[config.mk]
export PLATFORM = asap7
export DESIGN_NAME = acumulador_produtos
export DESIGN_NICKNAME = d
export VERILOG_FILES = /design/src/rtl/acumulador_produtos.sv
export SDC_FILE = /design/constraint.sdc
export NUM_CORES = 1
export LEC_CHECK = 0
export ABC_AREA = 1
export BUFFER_PORTS_ARGS = -buffer_cell BUFx2_ASAP7_75t_R
export CORE_AREA = 2 2 11.1 12.2
export CORNER = BC
export CTS_CLUSTER_DIAMETER = 40
export CTS_CLUSTER_SIZE = 28
export DETAILED_ROUTE_END_ITERATION = 8
export DIE_AREA = 0 0 13.1 14.2
export PLACE_DENSITY = 0.88
export REMOVE_ABC_BUFFERS = 1
export SYNTH_ARGS = -nofsm -noshare
export SYNTH_HDL_FRONTEND = slang
export SYNTH_SLANG_ARGS = --single-unit
[constraint.sdc]
# times in ps, capacitances in fF
create_clock -name clock -period 535 [get_ports clock]
set_input_delay 53.5 -clock clock [delete_from_list [all_inputs] [get_ports clock]]
set_output_delay 53.5 -clock clock [all_outputs]
set_load 1 [all_outputs]
[src/rtl/acumulador_produtos.sv]
// acumulador_produtos
// Sums a group of unsigned products coming from the sequential multiplier and
// hands the group total to the next stage. The sum saturates to all ones, with
// a sticky overflow flag.
//
// State table:
//   OCIOSO     | waiting for the first product of a group
//   ACUMULANDO | group open, adding products
//   ENTREGA    | result held on the outputs until the consumer takes it
//
// Ports:
//   clock          rising-edge clock
//   start          asynchronous active-high reset
//   produto        unsigned product from the multiplier
//   produto_valido produto is valid this cycle
//   ultimo         with produto_valido: this product closes the group
//   entrada_pronta block accepts a product this cycle
//   soma           group total, saturated
//   contagem       number of products in the group
//   estouro        sticky: the group sum did not fit in LARG_SOMA bits
//   saida_valida   soma/contagem/estouro hold a completed group
//   saida_aceita   consumer takes the result
module acumulador_produtos #(
  parameter int LARG_PROD  = 16,
  parameter int LARG_SOMA  = 24,
  parameter int MAX_TERMOS = 16
) (
  input  logic                             clock,
  input  logic                             start,
  input  logic [LARG_PROD-1:0]             produto,
  input  logic                             produto_valido,
  input  logic                             ultimo,
  output logic                             entrada_pronta,
  output logic [LARG_SOMA-1:0]             soma,
  output logic [$clog2(MAX_TERMOS+1)-1:0]  contagem,
  output logic                             estouro,
  output logic                             saida_valida,
  input  logic                             saida_aceita
);

  localparam int LARG_CONT = $clog2(MAX_TERMOS + 1);
  localparam logic [LARG_CONT-1:0] MAX_CONT = LARG_CONT'(MAX_TERMOS);

  typedef enum logic [1:0] {
    OCIOSO,
    ACUMULANDO,
    ENTREGA
  } estado_t;

  estado_t estado;

  logic                 transfere;
  logic [LARG_SOMA:0]   produto_ext;
  logic [LARG_SOMA:0]   soma_ampla;
  logic [LARG_CONT-1:0] contagem_prox;

  // entrada_pronta is registered and is exactly "not in ENTREGA", so it is the
  // acceptance qualifier as well as the output.
  assign transfere     = produto_valido & entrada_pronta;
  assign produto_ext   = (LARG_SOMA + 1)'(produto);
  // One extra bit so the carry-out shows the overflow.
  assign soma_ampla    = {1'b0, soma} + produto_ext;
  assign contagem_prox = contagem + LARG_CONT'(1);

  always_ff @(posedge clock or posedge start) begin
    if (start) begin
      estado         <= OCIOSO;
      soma           <= '0;
      contagem       <= '0;
      estouro        <= 1'b0;
      saida_valida   <= 1'b0;
      entrada_pronta <= 1'b1;
    end else begin
      case (estado)
        OCIOSO: begin
          if (transfere) begin
            soma     <= produto_ext[LARG_SOMA-1:0];
            contagem <= LARG_CONT'(1);
            estouro  <= 1'b0;
            if (ultimo || (MAX_CONT == LARG_CONT'(1))) begin
              estado         <= ENTREGA;
              entrada_pronta <= 1'b0;
              saida_valida   <= 1'b1;
            end else begin
              estado <= ACUMULANDO;
            end
          end
        end

        ACUMULANDO: begin
          if (transfere) begin
            contagem <= contagem_prox;
            // Once saturated, stay saturated until the group ends.
            if (soma_ampla[LARG_SOMA] || estouro) begin
              soma    <= '1;
              estouro <= 1'b1;
            end else begin
              soma <= soma_ampla[LARG_SOMA-1:0];
            end
            if (ultimo || (contagem_prox == MAX_CONT)) begin
              estado         <= ENTREGA;
              entrada_pronta <= 1'b0;
              saida_valida   <= 1'b1;
            end
          end
        end

        ENTREGA: begin
          // The result registers stay as they are; the next group's first
          // transfer overwrites them.
          if (saida_aceita) begin
            estado         <= OCIOSO;
            saida_valida   <= 1'b0;
            entrada_pronta <= 1'b1;
          end
        end

        default: begin
          estado         <= OCIOSO;
          saida_valida   <= 1'b0;
          entrada_pronta <= 1'b1;
        end
      endcase
    end
  end

endmodule
Word level (Yosys, flattened, before mapping)
Index checks and enable logic that the tools add are counted.
{ "word_totals": {"reg_bits": 34, "in_bits": 21, "out_inout_bits": 32, "word_cells": 55} }
{ "op_classes": {"n_addsub": 2, "eq_ne": 9, "n_mux": 29, "bitwise": 1, "n_reduce_logical": 8} }
{ "ops": {"columns": ["cell", "count"], "rows": [
  ["24-bit two-way mux", 3],
  ["24-bit case mux with 2 select lines", 1],
  ["24-bit by 16-bit adder with 25-bit output", 1],
  ["1-bit two-way mux", 13],
  ["2-bit != test, second input constant", 6],
  ["2-bit two-way mux", 5],
  ["5-bit two-way mux", 2],
  ["5-bit case mux with 2 select lines", 1],
  ["4-bit AND reduction", 2],
  ["1-bit case mux with 3 select lines", 2],
  ["2-bit case mux with 3 select lines", 1],
  ["5-bit by 1-bit adder with 5-bit output, second input constant", 1],
  ["5-bit == test, second input constant", 1],
  ["5-bit AND reduction", 1],
  ["3-bit AND reduction", 1],
  ["2-bit by 1-bit == test with 1-bit output, second input constant", 1],
  ["2-bit == test, second input constant", 1],
  ["2-bit logical NOT", 1],
  ["1-bit logical OR", 2],
  ["1-bit case mux with 2 select lines", 1],
  ["2-bit nonzero test", 1],
  ["1-bit AND", 1]
]} }

Longest topological paths before layout
Gate-level depths: netlist (run 1).
{ "logic_depth": {"word_depth": 6, "depth_mapped": 12, "depth_no_buf": 12} }

Worst setup path before layout (run 1)
No wires, ideal clock.
{ "synth_timing": {"path_type": "flip-flop to flip-flop", "from": "register soma[0]", "to": "register soma[10]", "setup_time_ps": 15.2, "arrival_ps": 239.5, "t_required_ps": 519.8, "setup_slack_ps": 280.4, "path_stages_with_launch": 13, "n_path_buf": 1, "synth_period_minus_slack_ps": 254.6, "cell_sequence": "DFFASRHQNx1 -> INVx1 -> NAND2x1 -> FAx1 -> INVx1 -> NOR3x1 -> NOR2x1 -> OAI21x1 -> AOI21x1 -> OAI21x1 -> BUFx6f -> NOR3x1 -> OAI21x1"} }
{ "synth_via": {"elab_chain_len": 5} }
{ "synth_lines": {"columns": ["element", "line_no", "source"], "rows": [
  ["from (decl)", "34", "output logic [LARG_SOMA-1:0] soma,"],
  ["from (signal assigned)", "77", "soma <= produto_ext[LARG_SOMA-1:0];"],
  ["from (signal assigned)", "98", "soma <= soma_ampla[LARG_SOMA-1:0];"],
  ["24-bit by 16-bit adder with 25-bit output (*)", "62", "assign soma_ampla = {1'b0, soma} + produto_ext;"],
  ["1-bit logical OR", "94", "if (soma_ampla[LARG_SOMA] || estouro) begin"],
  ["24-bit two-way mux (*)", "94", null],
  ["24-bit two-way mux (*)", "91", "if (transfere) begin"],
  ["24-bit case mux with 2 select lines (*)", "74", "case (estado)"]
]} }
Mark *: on every way between the ends. The rest lies on a longest branch, timed or not. The select of a mux whose other input is x is not followed.
A chain may end at the register's enable or synchronous reset.

Worst setup path in the final report (run 1)
{ "layout_timing": {"from": "register soma[0]", "to": "register soma[16]"} }
Same word-level chain as after synthesis.

==> results summary, run 1 <==
The remaining routing DRC violations is 0. The fraction of power spent switching nets is 0.527. Input and output buffers added on the ports amount to 52. The routed length per instance came out at 1.77 um. The remaining global-route overflow came out at 0.

The total number of yosys warnings came out at 1. The clock tree skew after final layout came out at 3.82 ps. The die width is 13.1 um. The cell row count is 37. In the layout the commonest cells are NAND2x1, INVx1, OAI21x1. The maximum clock insertion buffer count is 2. The critical path data required time came out at 561 ps.

The worst-case IR drop observed on VDD is 3760 uV. The synthesis-to-layout area growth came out at 11.8%. Dividing the final minimum period by the clock period gives 0.653. The worst-case headroom to the max-slew limit is 0.304.

The fill cell instance count of the final layout came out at 514. The share of synthesized area in the top cell type comes to 0.223. For this configuration, the core starts out at a cell density of 0.643. By startpoint and endpoint, the worst setup path is classified as reg2reg. The CTS sink count is 34. TritonCTS built the clock tree. The iteration-0 DRC count of the detailed router is 51.

Max-cap violations in this run came to 0. The leading cell type in the layout, fill and taps excluded is NAND2x1. The post-layout minimum cycle time is 350 ps. Of all cell types, the one taking the most synthesized area is DFFASRHQNx1. The H-tree was split into 2 levels. The tree is rooted in a BUFx2.

The classification of the worst-slack hold path is in2reg. The final core utilization came out at 0.719. The part of the power in the clock network is 0.061. The logic gate share of total power is 0.736.

The first detailed-routing pass ran for 4 iterations. The worst setup path is launched from a register. The average vias per placed instance came out at 6.54. The fraction of final layout cells sized beyond drive strength 1 is 0.232.

The flow ran to the end, and the final reports show no timing, DRC or antenna violations. The net switching power of the design is 485 uW. Yosys attributes the largest share of cell area to DFFASRHQNx1, NAND2x1, OAI21x1. In the final timing run, aggregate negative setup slack is 0 ps. STA puts the critical path data arrival time at 376 ps. The sequential group share of total power is 0.203. Detailed routing inserted a total of 4,286 vias. The number of antenna diodes in the final layout is 0. The transition time of the tightest slew-check pin came out at 223 ps.

Summing every instance area after synthesis gives 57.9 sq um. In the global route stage, overall resource usage came out at 0.0778. The weighted congestion at the end of routability-driven global placement came out at 0.585. The power per cell area came out at 14,200 nW/um^2. Setup repair after global routing left no endpoint under its margin.

The post-CTS resize count came out at 0. The largest net degree at the start of global routing is 35. The final layout contains routed wiring with a total length of 1.16 mm.

The later pin in the worst-skew pair is clocked with a latency of 41 ps. The number of buffers added to fix hold violations after cts came out at 0. The max-slew violation total from the final report came out at 0.

The HPWL after detailed placement came out at 951 um. Measured along the y axis, the die boundary spans 14.2 um. The detailed router put a total of 397 um of wire on M2. The number of failing hold endpoints at the final stage was 0. The sequential area share after synthesis is 0.223. The internal portion of total power came out at 434 uW. For this run, the top clock speed supported by timing is 2860 MHz. The synthesized netlist cell count came out at 500. The floorplan step defined a die boundary enclosing 186 sq um. Setup violations remaining at the end of the flow were counted as 0.

The flop and latch count out of synthesis came out at 34. The via count of the first global-routing pass is 4,078. The M4 wire length came out at 116 um. The wire length on M3 came out at 607 um. The capturing element type of the critical path is a register.

The first global-routing pass estimated 1.88 mm of wire. Clock tree synthesis inserted a total of 5 buffers. After synthesis, the mean cell area works out to 0.116 sq um. The clock slew at the register clock pins of the worst setup and hold paths is 28 ps. The netlist uses 29 different library cells. The number of placed I/O pins is 53. The area of the placeable core is 90.1 sq um.

The analysis attributes to cell leakage a power of 35.6 nW. The net count reported at finish is 602. The post-CTS setup buffer count came out at 0. Of all nets on the critical path, the largest fanout is 20. Once detail routing completed, the nets flagged for antenna violations numbered 0.
[final timing paths]
path,start,end,slack (ps),cells after the start
max in group asynchronous,start,entrada_pronta,393,2
worst max register to register,soma[0],soma[16],185,11
worst min-delay path,produto[9],soma[9],30,3
worst max-delay path,soma[0],soma[16],185,11
min in group asynchronous,start,soma[1],65,2
worst min register to register,saida_valida,saida_valida,41,1
[critical path: stages (launching register included)]
cell,delay [ps]
DFFASRHQNx1,54
INVx1,20
NAND2x1,15
FAx1,28
INVx1,18
NOR3x1,17
NOR2x1,11
OAI21x1,16
AOI21x1,20
OAI21x1,90
NOR2x1,29
OAI21x1,13
[cell usage after synthesis, drive strengths merged]
master / n
AND2: 13
AND3: 7
AND4: 1
AO21: 12
AO32: 2
AOI21: 42
BUF: 13
DFFASRHQN: 34
FA: 1
INV: 95
NAND2: 87
NAND3: 13
NOR2: 61
NOR3: 13
OA21: 9
OAI21: 60
OAI22: 1
OR4: 1
TIEHI: 1
XNOR2: 9
XOR2: 25
[metal layers]
layer	GRT usage	share of wire
M2	0.157	0.34
M3	0.171	0.52
M4	0.0274	0.10
M5	0.0201	0.029
M6	0	0
M7	0	0
[flip-flops by register name (all words and copies together), names as in the netlist]
register,count
contagem,5
entrada_pronta,1
estouro,1
saida_valida,1
soma,24
estado,2
[stage by stage]
| step | setup WS, ps | instances | instance area (sq um) | hold WS [ps] | total power [mW] |
|---|---|---|---|---|---|
| after floorplan | 207 | 520 | 58.1 | 38.1 | 0.767 |
| after CTS | 189 | 655 | 64.8 | 28.8 | 0.922 |
| after global routing | 173 | 655 | 64.8 | 27.6 | 0.958 |
| after global placement | 195 | 647 | 64.2 | 39.9 | 0.856 |
| final | 185 | 655 | 64.8 | 29.6 | 0.919 |
| after detailed placement | 188 | 647 | 64.2 | 40.7 | 0.866 |
[power by group through the flow]
| stage | Clock [mW] | Combinational, mW | Sequential [mW] |
|---|---|---|---|
| global route | 0.0596 | 0.709 | 0.190 |
| floorplan | 0 | 0.584 | 0.184 |
| detailed placement | 0 | 0.677 | 0.189 |
| global placement | 0 | 0.668 | 0.188 |
| finish | 0.0557 | 0.677 | 0.187 |
| CTS | 0.0564 | 0.679 | 0.187 |
[layout make-up]
type / instances / area (sq um) / area share
well taps: 74 / 2.16 / 0.0333
inverters: 95 / 4.36 / 0.0673
tie cells: 34 / 1.49 / 0.0230
clock inverters: 3 / 0.248 / 0.00383
flip-flops and latches: 34 / 12.9 / 0.199
multi-input cells: 357 / 39.4 / 0.608
repair buffers: 53 / 3.88 / 0.0599
clock buffers: 5 / 0.365 / 0.00563
[logic make-up (layout without fill, tap and decap cells)]
| kind of cell | Yosys count | count (layout) | synth area share |
|---|---|---|---|
| XOR/XNOR | 34 | 34 | 0.0942 |
| adder cells (fa/ha/maj) | 1 | 1 | 0.00352 |
| flip-flops | 34 | 34 | 0.223 |
| other | 1 | 34 | 0.000755 |
| buffers and inverters | 108 | 156 | 0.0967 |
| AO/OA/AOI/OAI | 126 | 126 | 0.246 |
| AND/OR/NAND/NOR | 196 | 196 | 0.336 |
(Power assumes the default switching activity.)
==> run 2: changes to the inputs <==
Settings changed: CORE_AREA 2 2 11.1 12.2 to 2 2 11.5 12.7, DIE_AREA 0 0 13.1 14.2 to 0 0 13.5 14.7, PLACE_DENSITY 0.88 to 0.82.
Clock period 535 ps to 340 ps, I/O delays scaled along.
==> run 2 against run 1 <==
  * Critical endpoint unchanged
  * Critical path depth rose by 1
  * Sequential share of layout area fell by 0.16 points
  * Cell count rose by 1.2%
  * Combinational power rose by 57%
  * Sequential power rose by 56%
  * Largest cell class unchanged
  * Highest routed layer unchanged
  * Die area rose by 6.7%
  * Power rose by 57%
  * Global-route usage fell by 0.51 points
  * First-iteration DRC count rose by 31%
  * Utilization fell by 5.9 points
==> results summary, run 2 (same netlist as run 1, synthesis figures left out) <==
The insertion delay to the later sink of the worst-skew pair is 42 ps. At the worst endpoint, the required time is 367 ps. The number of failing hold endpoints at the final stage was 0. The library cell used most frequently in the layout, excluding fill and tap cells, is NAND2x1. The H-tree depth reported by CTS came out at 2.

The net count reported at finish came out at 606. The number of buffers inserted during clock tree synthesis is 5. The core region is 98.9 sq um. The M2 wire length is 410 um. The M4 demand-to-capacity share in global routing came out at 0.0236. The transition time of the tightest slew-check pin came out at 178 ps. The area of the die is 198 sq um. The post-CTS setup buffer count came out at 0. The instance area at placement is 64.7 sq um. The flow ran to the end, and the final reports show no timing, DRC or antenna violations. Ranked by flip-flop count, first place goes to soma. The fraction of final layout cells sized beyond drive strength 1 is 0.238.

The wire length on M3 came out at 615 um. Buffers inserted to repair hold after CTS numbered 0. The repair_antennas step left the layout with diodes totalling 0.

The effective utilization at floorplan is 0.585. For this run, the top clock speed supported by timing is 3410 MHz. The average vias per placed instance is 6.38.

The part of the power in the clock network came out at 0.061. The fill cell instance count of the final layout came out at 594. STA classifies the critical path endpoint as a register. The combined global-route utilization of all metal layers came out at 0.0727.

Setup violations remaining at the end of the flow were counted as 0. The logic gate share of total power came out at 0.737. The cell seen most often among critical-path stages is OAI21x1.

During I/O placement, the number of pins put on the boundary was 53. Routability-driven placement finished with a final weighted congestion of 0.608. Across the run, the number of max-cap violations was 0. The wire-length estimate of the detail-placed layout is 968 um. The global-route wire length before repair is 1.91 mm.

The clock passes through at most 2 buffers. Setup repair after global routing left no endpoint under its margin. The net switching power of the design is 761 uW. The worst ir drop on vdd came out at 6540 uV.

In this run the worst path has a maximum fanout of 20. For this design the ratio of total power to cell area is 22,100 nW/um^2. The clock root buffer master is BUFx2. The max-slew violation total from the final report is 0.

The top cell types in the final layout, fill and taps aside, are NAND2x1, INVx1, OAI21x1. The post-layout minimum cycle time came out at 293 ps. The remaining global-route overflow is 0. The via count of the first global-routing pass came to 4,083. The remaining routing DRC violations came out at 0. For this run, global-route usage on M3 was measured as 0.164. The biggest cell delay along the critical path is 54 ps. Entering global routing, the biggest net connects 27 pins.

The critical path goes through INVx1, NAND2x1, FAx1, INVx1, NOR3x1, NOR2x1, OAI21x1, AOI21x1, OAI21x1, BUFx3, NOR2x1, OAI21x1. The fraction of power spent switching nets came out at 0.526. Row generation in the floorplan step produced 39 rows. The number of nets with antenna violations after routing is 0.

The layer with the highest usage after global routing is M3. The worst path arrival time is 320 ps. Once the clock tree was built, the resizer swapped 0 gates to a different size.

The total routed wirelength is 1.16 mm. For this block, the via count after detailed routing is 4,232. The clock slew at the register clock pins of the worst setup and hold paths came out at 28 ps.

In the global route stage, M2 resource usage came out at 0.144. The worst hold path belongs to the class in2reg. TritonCTS built the clock tree. The leakage power figure came out at 36.0 nW. Cell internal power was estimated by the tool at 684 uW. The height of the chip is 14.7 um.

For this run, the detailed router's first-pass iteration total came to 5. The largest registers in the layout are soma: 24 flops, contagem: 5 flops, estado: 2 flops. The total of buffers placed on input and output ports came out at 52. The CTS sink count came out at 34. The final design area excluding fillers is 65.3 sq um. The slowest stage of the critical path belongs to the cell DFFASRHQNx1. The critical path is of the reg2reg type. The die width is 13.5 um. The worst-case headroom to the max-slew limit came out at 0.444. The sequential group share of total power is 0.202. The flip-flop count of the largest register after layout came out at 24. The launching element type of the critical path is a register. The detailed router finished its first iteration with 67 violations. The M4 wire length came out at 96 um.

The routed length per instance came out at 1.75 um. The clock tree skew after final layout came out at 4.27 ps. The final core utilization came out at 0.660. The post-route fraction of the period consumed by the critical path came out at 0.862. The sum of negative setup slack is 0 ps. The synthesis-to-layout area growth came out at 12.7%.
-- run 2: per-stage QoR --
step	hold WS (ps)	worst slack (ps)	total power [mW]	std cells
finish	9.64	46.9	1.45	663
global placement	39.4	57.6	1.35	655
CTS	8.72	48.3	1.45	663
detailed placement	40.0	52.5	1.36	655
floorplan	37.8	16.1	1.21	520
global route	8.02	31.1	1.51	663
-- run 2: layout make-up --
class | instances | area (sq um) | share of cell area
inverter | 95 | 4.36 | 0.0668
timing repair buffer | 57 | 4.29 | 0.0657
sequential | 34 | 12.9 | 0.197
clock inverter | 3 | 0.248 | 0.00380
tie | 34 | 1.49 | 0.0228
multi-input combinational | 357 | 39.4 | 0.603
tap | 78 | 2.27 | 0.0348
clock buffer | 5 | 0.365 | 0.00558
-- run 2: path summary, 6_finish.rpt --
check | to | from | slack (ps) | cells after the start
max in group asynchronous | soma[0] | start | 231 | 3
setup reg to reg | soma[16] | soma[0] | 47 | 12
hold / removal | soma[9] | produto[9] | 10 | 3
min in group asynchronous | soma[1] | start | 31 | 2
hold reg to reg | saida_valida | saida_valida | 41 | 1
setup / recovery | soma[16] | soma[0] | 47 | 12
-- run 2: power groups by stage --
stage	sequential [mW]	clock [mW]	combinational, mW
floorplan	0.289	0	0.918
global placement	0.294	0	1.06
detailed placement	0.296	0	1.07
CTS	0.292	0.0904	1.07
global route	0.296	0.0950	1.12
finish	0.292	0.0884	1.06
-- run 2: metal layers --
| metal | up-vias | part of all wire |
|---|---|---|
| M7 | - | 0 |
| M6 | 0 | 0 |
| M5 | 0 | 0.031 |
| M4 | 33 | 0.083 |
| M3 | 195 | 0.53 |
| M2 | 2314 | 0.35 |
| M1 | 1690 | - |
-- run 2: worst max-delay path, delay by kind of cell (launching register included) --
family	cells	cell delay, ps
buffers and inverters	3	76
AND/OR/NAND/NOR	4	61
AO/OA/AOI/OAI	4	58
adder cells (fa/ha/maj)	1	26
flip-flops	1	54
==> run 3: changes to the inputs <==
--- a/config.mk
+++ b/config.mk
@@ -8,11 +8,11 @@
 export ABC_AREA = 1
 export BUFFER_PORTS_ARGS = -buffer_cell BUFx2_ASAP7_75t_R
-export CORE_AREA = 2 2 11.5 12.7
+export CORE_AREA = 2 2 10.2 14.4
 export CORNER = BC
 export CTS_CLUSTER_DIAMETER = 40
 export CTS_CLUSTER_SIZE = 28
 export DETAILED_ROUTE_END_ITERATION = 8
-export DIE_AREA = 0 0 13.5 14.7
-export PLACE_DENSITY = 0.82
+export DIE_AREA = 0 0 12.2 16.4
+export PLACE_DENSITY = 0.81
 export REMOVE_ABC_BUFFERS = 1
 export SYNTH_ARGS = -nofsm -noshare
==> constraint.sdc (replaced) <==
# times in ps, capacitances in fF
create_clock -name clock -period 340 [get_ports clock]
set_input_delay 51 -clock clock [delete_from_list [all_inputs] [get_ports clock]]
set_output_delay 51 -clock clock [all_outputs]
set_load 1 [all_outputs]
==> run 3 against run 2 <==
  * Utilization rose by 1.1 points
  * Register-to-register slack got worse by 2 ps
  * Non-clock buffer count rose by 1
  * Sequential power is essentially flat
  * Largest cell class unchanged
  * Highest routed layer unchanged
  * Sequential share of layout area shrank 0.21 points
  * Critical endpoint is now soma[8]
  * Setup slack got worse by 2.2 ps
  * Sequential cell count unchanged
  * Critical path type unchanged
==> results summary, run 3 (same netlist as run 1, synthesis figures left out) <==
The flow ran to the end, and the final reports show no timing, DRC or antenna violations. The number of nets with antenna violations after routing is 0. In this design, the largest share of critical-path delay is due to compound AO/OA/AOI/OAI gates. In this run the worst setup path terminates at soma[8]. For this design, the CTS-stage hold fixing added 0 buffers. The first global-routing pass estimated 1.93 mm of wire. The largest net degree at the start of global routing came out at 33. The most critical setup path has its startpoint at soma[0]. The die is 16.4 um tall. The maximum operating frequency came out at 3390 MHz. The startpoint of the worst-slack reg-to-reg timing path is soma[0]. The leakage power figure is 36.5 nW.

The sum of negative setup slack is 0 ps. In this run the standard cell core region covers 98.4 sq um. The cell row count came out at 45. The synthesis-to-layout area growth came out at 13.9%. The number of logic stages on the critical path including buffering came out at 12. Before antenna repair, the detailed router went through 4 iterations. The worst setup path is launched from a register. Leaving out fill and tap cells, the most frequent cells in the layout are NAND2x1, INVx1, OAI21x1. The total routed wirelength is 1.17 mm. The routed length per instance came out at 1.74 um. The worst register-to-register path ends at soma[8]. The cell seen most often among critical-path stages is OAI21x1. The register-to-register setup slack came out at 45 ps. The effective utilization at floorplan is 0.588. At the pin with the least slew margin, the transition time is 112 ps. The worst ir drop on vdd is 4920 uV. The leading cell type in the layout, fill and taps excluded is NAND2x1. The classification of the worst-slack hold path is in2reg. The CTS sink count is 34.

The remaining global-route overflow is 0. Along the worst path, the maximum fanout reaches 7. Once the clock tree was built, the resizer swapped 0 gates to a different size.

The register name with the most flops is soma. The number of cells on the worst reg-to-reg path is 12. The average vias per placed instance is 6.19. The detailed router finished its first iteration with 50 violations. STA classifies the critical path endpoint as a register.

The critical path data required time came out at 370 ps. The flip-flop count of the largest register after layout came out at 24. The critical path goes through INVx1, NAND2x1, FAx1, INVx1, NOR3x1, NOR2x1, OAI21x1, AOI21x1, OAI21x1, BUFx6f, NOR3x1, OAI21x1. The number of buffers inserted during clock tree synthesis came out at 5.

The worst path arrival time is 325 ps. Together, buffers and inverters on the worst path number 3. The number of antenna repair diodes is 0. The clock tree skew after final layout came out at 2.29 ps. The max-slew violation total from the final report is 0.

The number of failing hold endpoints at the final stage was 0. The reported max-cap violation count came out at 0. The worst pin sits at a relative slew slack of 0.651. The weighted congestion at the end of routability-driven global placement is 0.591. The clock reaches the later pin of the worst-skew pair after 43 ps.

The total of buffers placed on input and output ports is 52. The TritonCTS clock tree is built. For the finished layout, the period the worst path requires is 295 ps. The remaining routing DRC violations is 0.

The root buffer cell chosen for the clock tree is BUFx4. Setup repair after global routing left no endpoint under its margin. Once the clock tree was built, the setup fixing pass inserted 0 buffers. The H-tree depth reported by CTS is 2. The count of final setup violators is 0.

The power after layout came out at 1.46 mW. The critical path is of the reg2reg type. The via count of the first global-routing pass was 4,143. The fraction of final layout cells sized beyond drive strength 1 came out at 0.239.

In this run the horizontal extent of the chip is 12.2 um. After the last flow step, the layout net total stands at 607. The die covers 200 sq um.

The number of placed I/O pins came out at 53. On the critical path, the stage with the largest delay is an instance of DFFASRHQNx1. Across all layers, the routed design uses 4,182 vias. The largest registers in the layout are soma: 24 flops, contagem: 5 flops, estado: 2 flops. The biggest cell delay along the critical path is 51 ps.

The combined global-route utilization of all metal layers came out at 0.0732. No sink is reached through more buffers than the 2 on the longest clock path. The HPWL after detailed placement is 982 um. The clock slew at the register clock pins of the worst setup and hold paths came out at 19 ps.

The post-route fraction of the period consumed by the critical path came out at 0.868. Dividing total power by cell area gives a power density of 22,200 nW/um^2.
-- run 3: cell types whose count changed in the layout (fill, tap and decap cells not counted), moves of 2 or more --
cell and delta:
BUFx2 -5, BUFx4 +5, BUFx6f +2, INVx4 +2
-- run 3: layout make-up --
| cell class | count | area (sq um) |
|---|---|---|
| Multi-Input combinational cell | 357 | 39.4 |
| Fill cell | 586 | 32.4 |
| Sequential cell | 34 | 12.9 |
| Timing Repair Buffer | 58 | 4.49 |
| Inverter | 95 | 4.36 |
| Tap cell | 90 | 2.62 |
| Tie cell | 34 | 1.49 |
| Clock buffer | 5 | 0.510 |
| Clock inverter | 3 | 0.248 |
-- run 3: worst min-delay path by stage --
stage / depth (start not counted) / from / endpoint / slack, ps
floorplan: 1 / saida_valida / saida_valida / 38
global placement: 1 / saida_valida / saida_valida / 39
detailed placement: 1 / saida_valida / saida_valida / 40
CTS: 3 / produto[9] / soma[9] / 26
global route: 3 / produto[9] / soma[9] / 26
finish: 3 / produto[9] / soma[9] / 27
-- run 3: report_power, final --
group	internal (mW)	total, mW	switching, mW
registers	0.215	0.293	0.0776
logic	0.443	1.07	0.624
clock network	0.0406	0.104	0.0638
-- run 3: stage by stage --
| stage | utilization | setup slack [ps] | cells | hold slack [ps] | instance area [sq um] |
|---|---|---|---|---|---|
| finish | 0.671 | 44.7 | 676 | 26.5 | 66.0 |
| detailed placement | 0.663 | 44.2 | 668 | 40.2 | 65.2 |
| CTS | 0.671 | 45.9 | 676 | 25.6 | 66.0 |
| floorplan | - | 14.9 | 520 | 38.1 | 58.1 |
| global route | 0.671 | 32.7 | 676 | 25.5 | 66.0 |
| global placement | 0.663 | 48.3 | 668 | 39.2 | 65.2 |
-- run 3: worst min-delay path: stages --
cell and delay [ps]:
BUFx2 14, OAI21x1 10, OAI21x1 7
-- run 3: per-layer routing --
layer  track usage  routed length, um
M2           0.133                376
M4          0.0214                 91
M6               0                  0
M5          0.0164                 33
M7               0                  0
M3           0.178                674
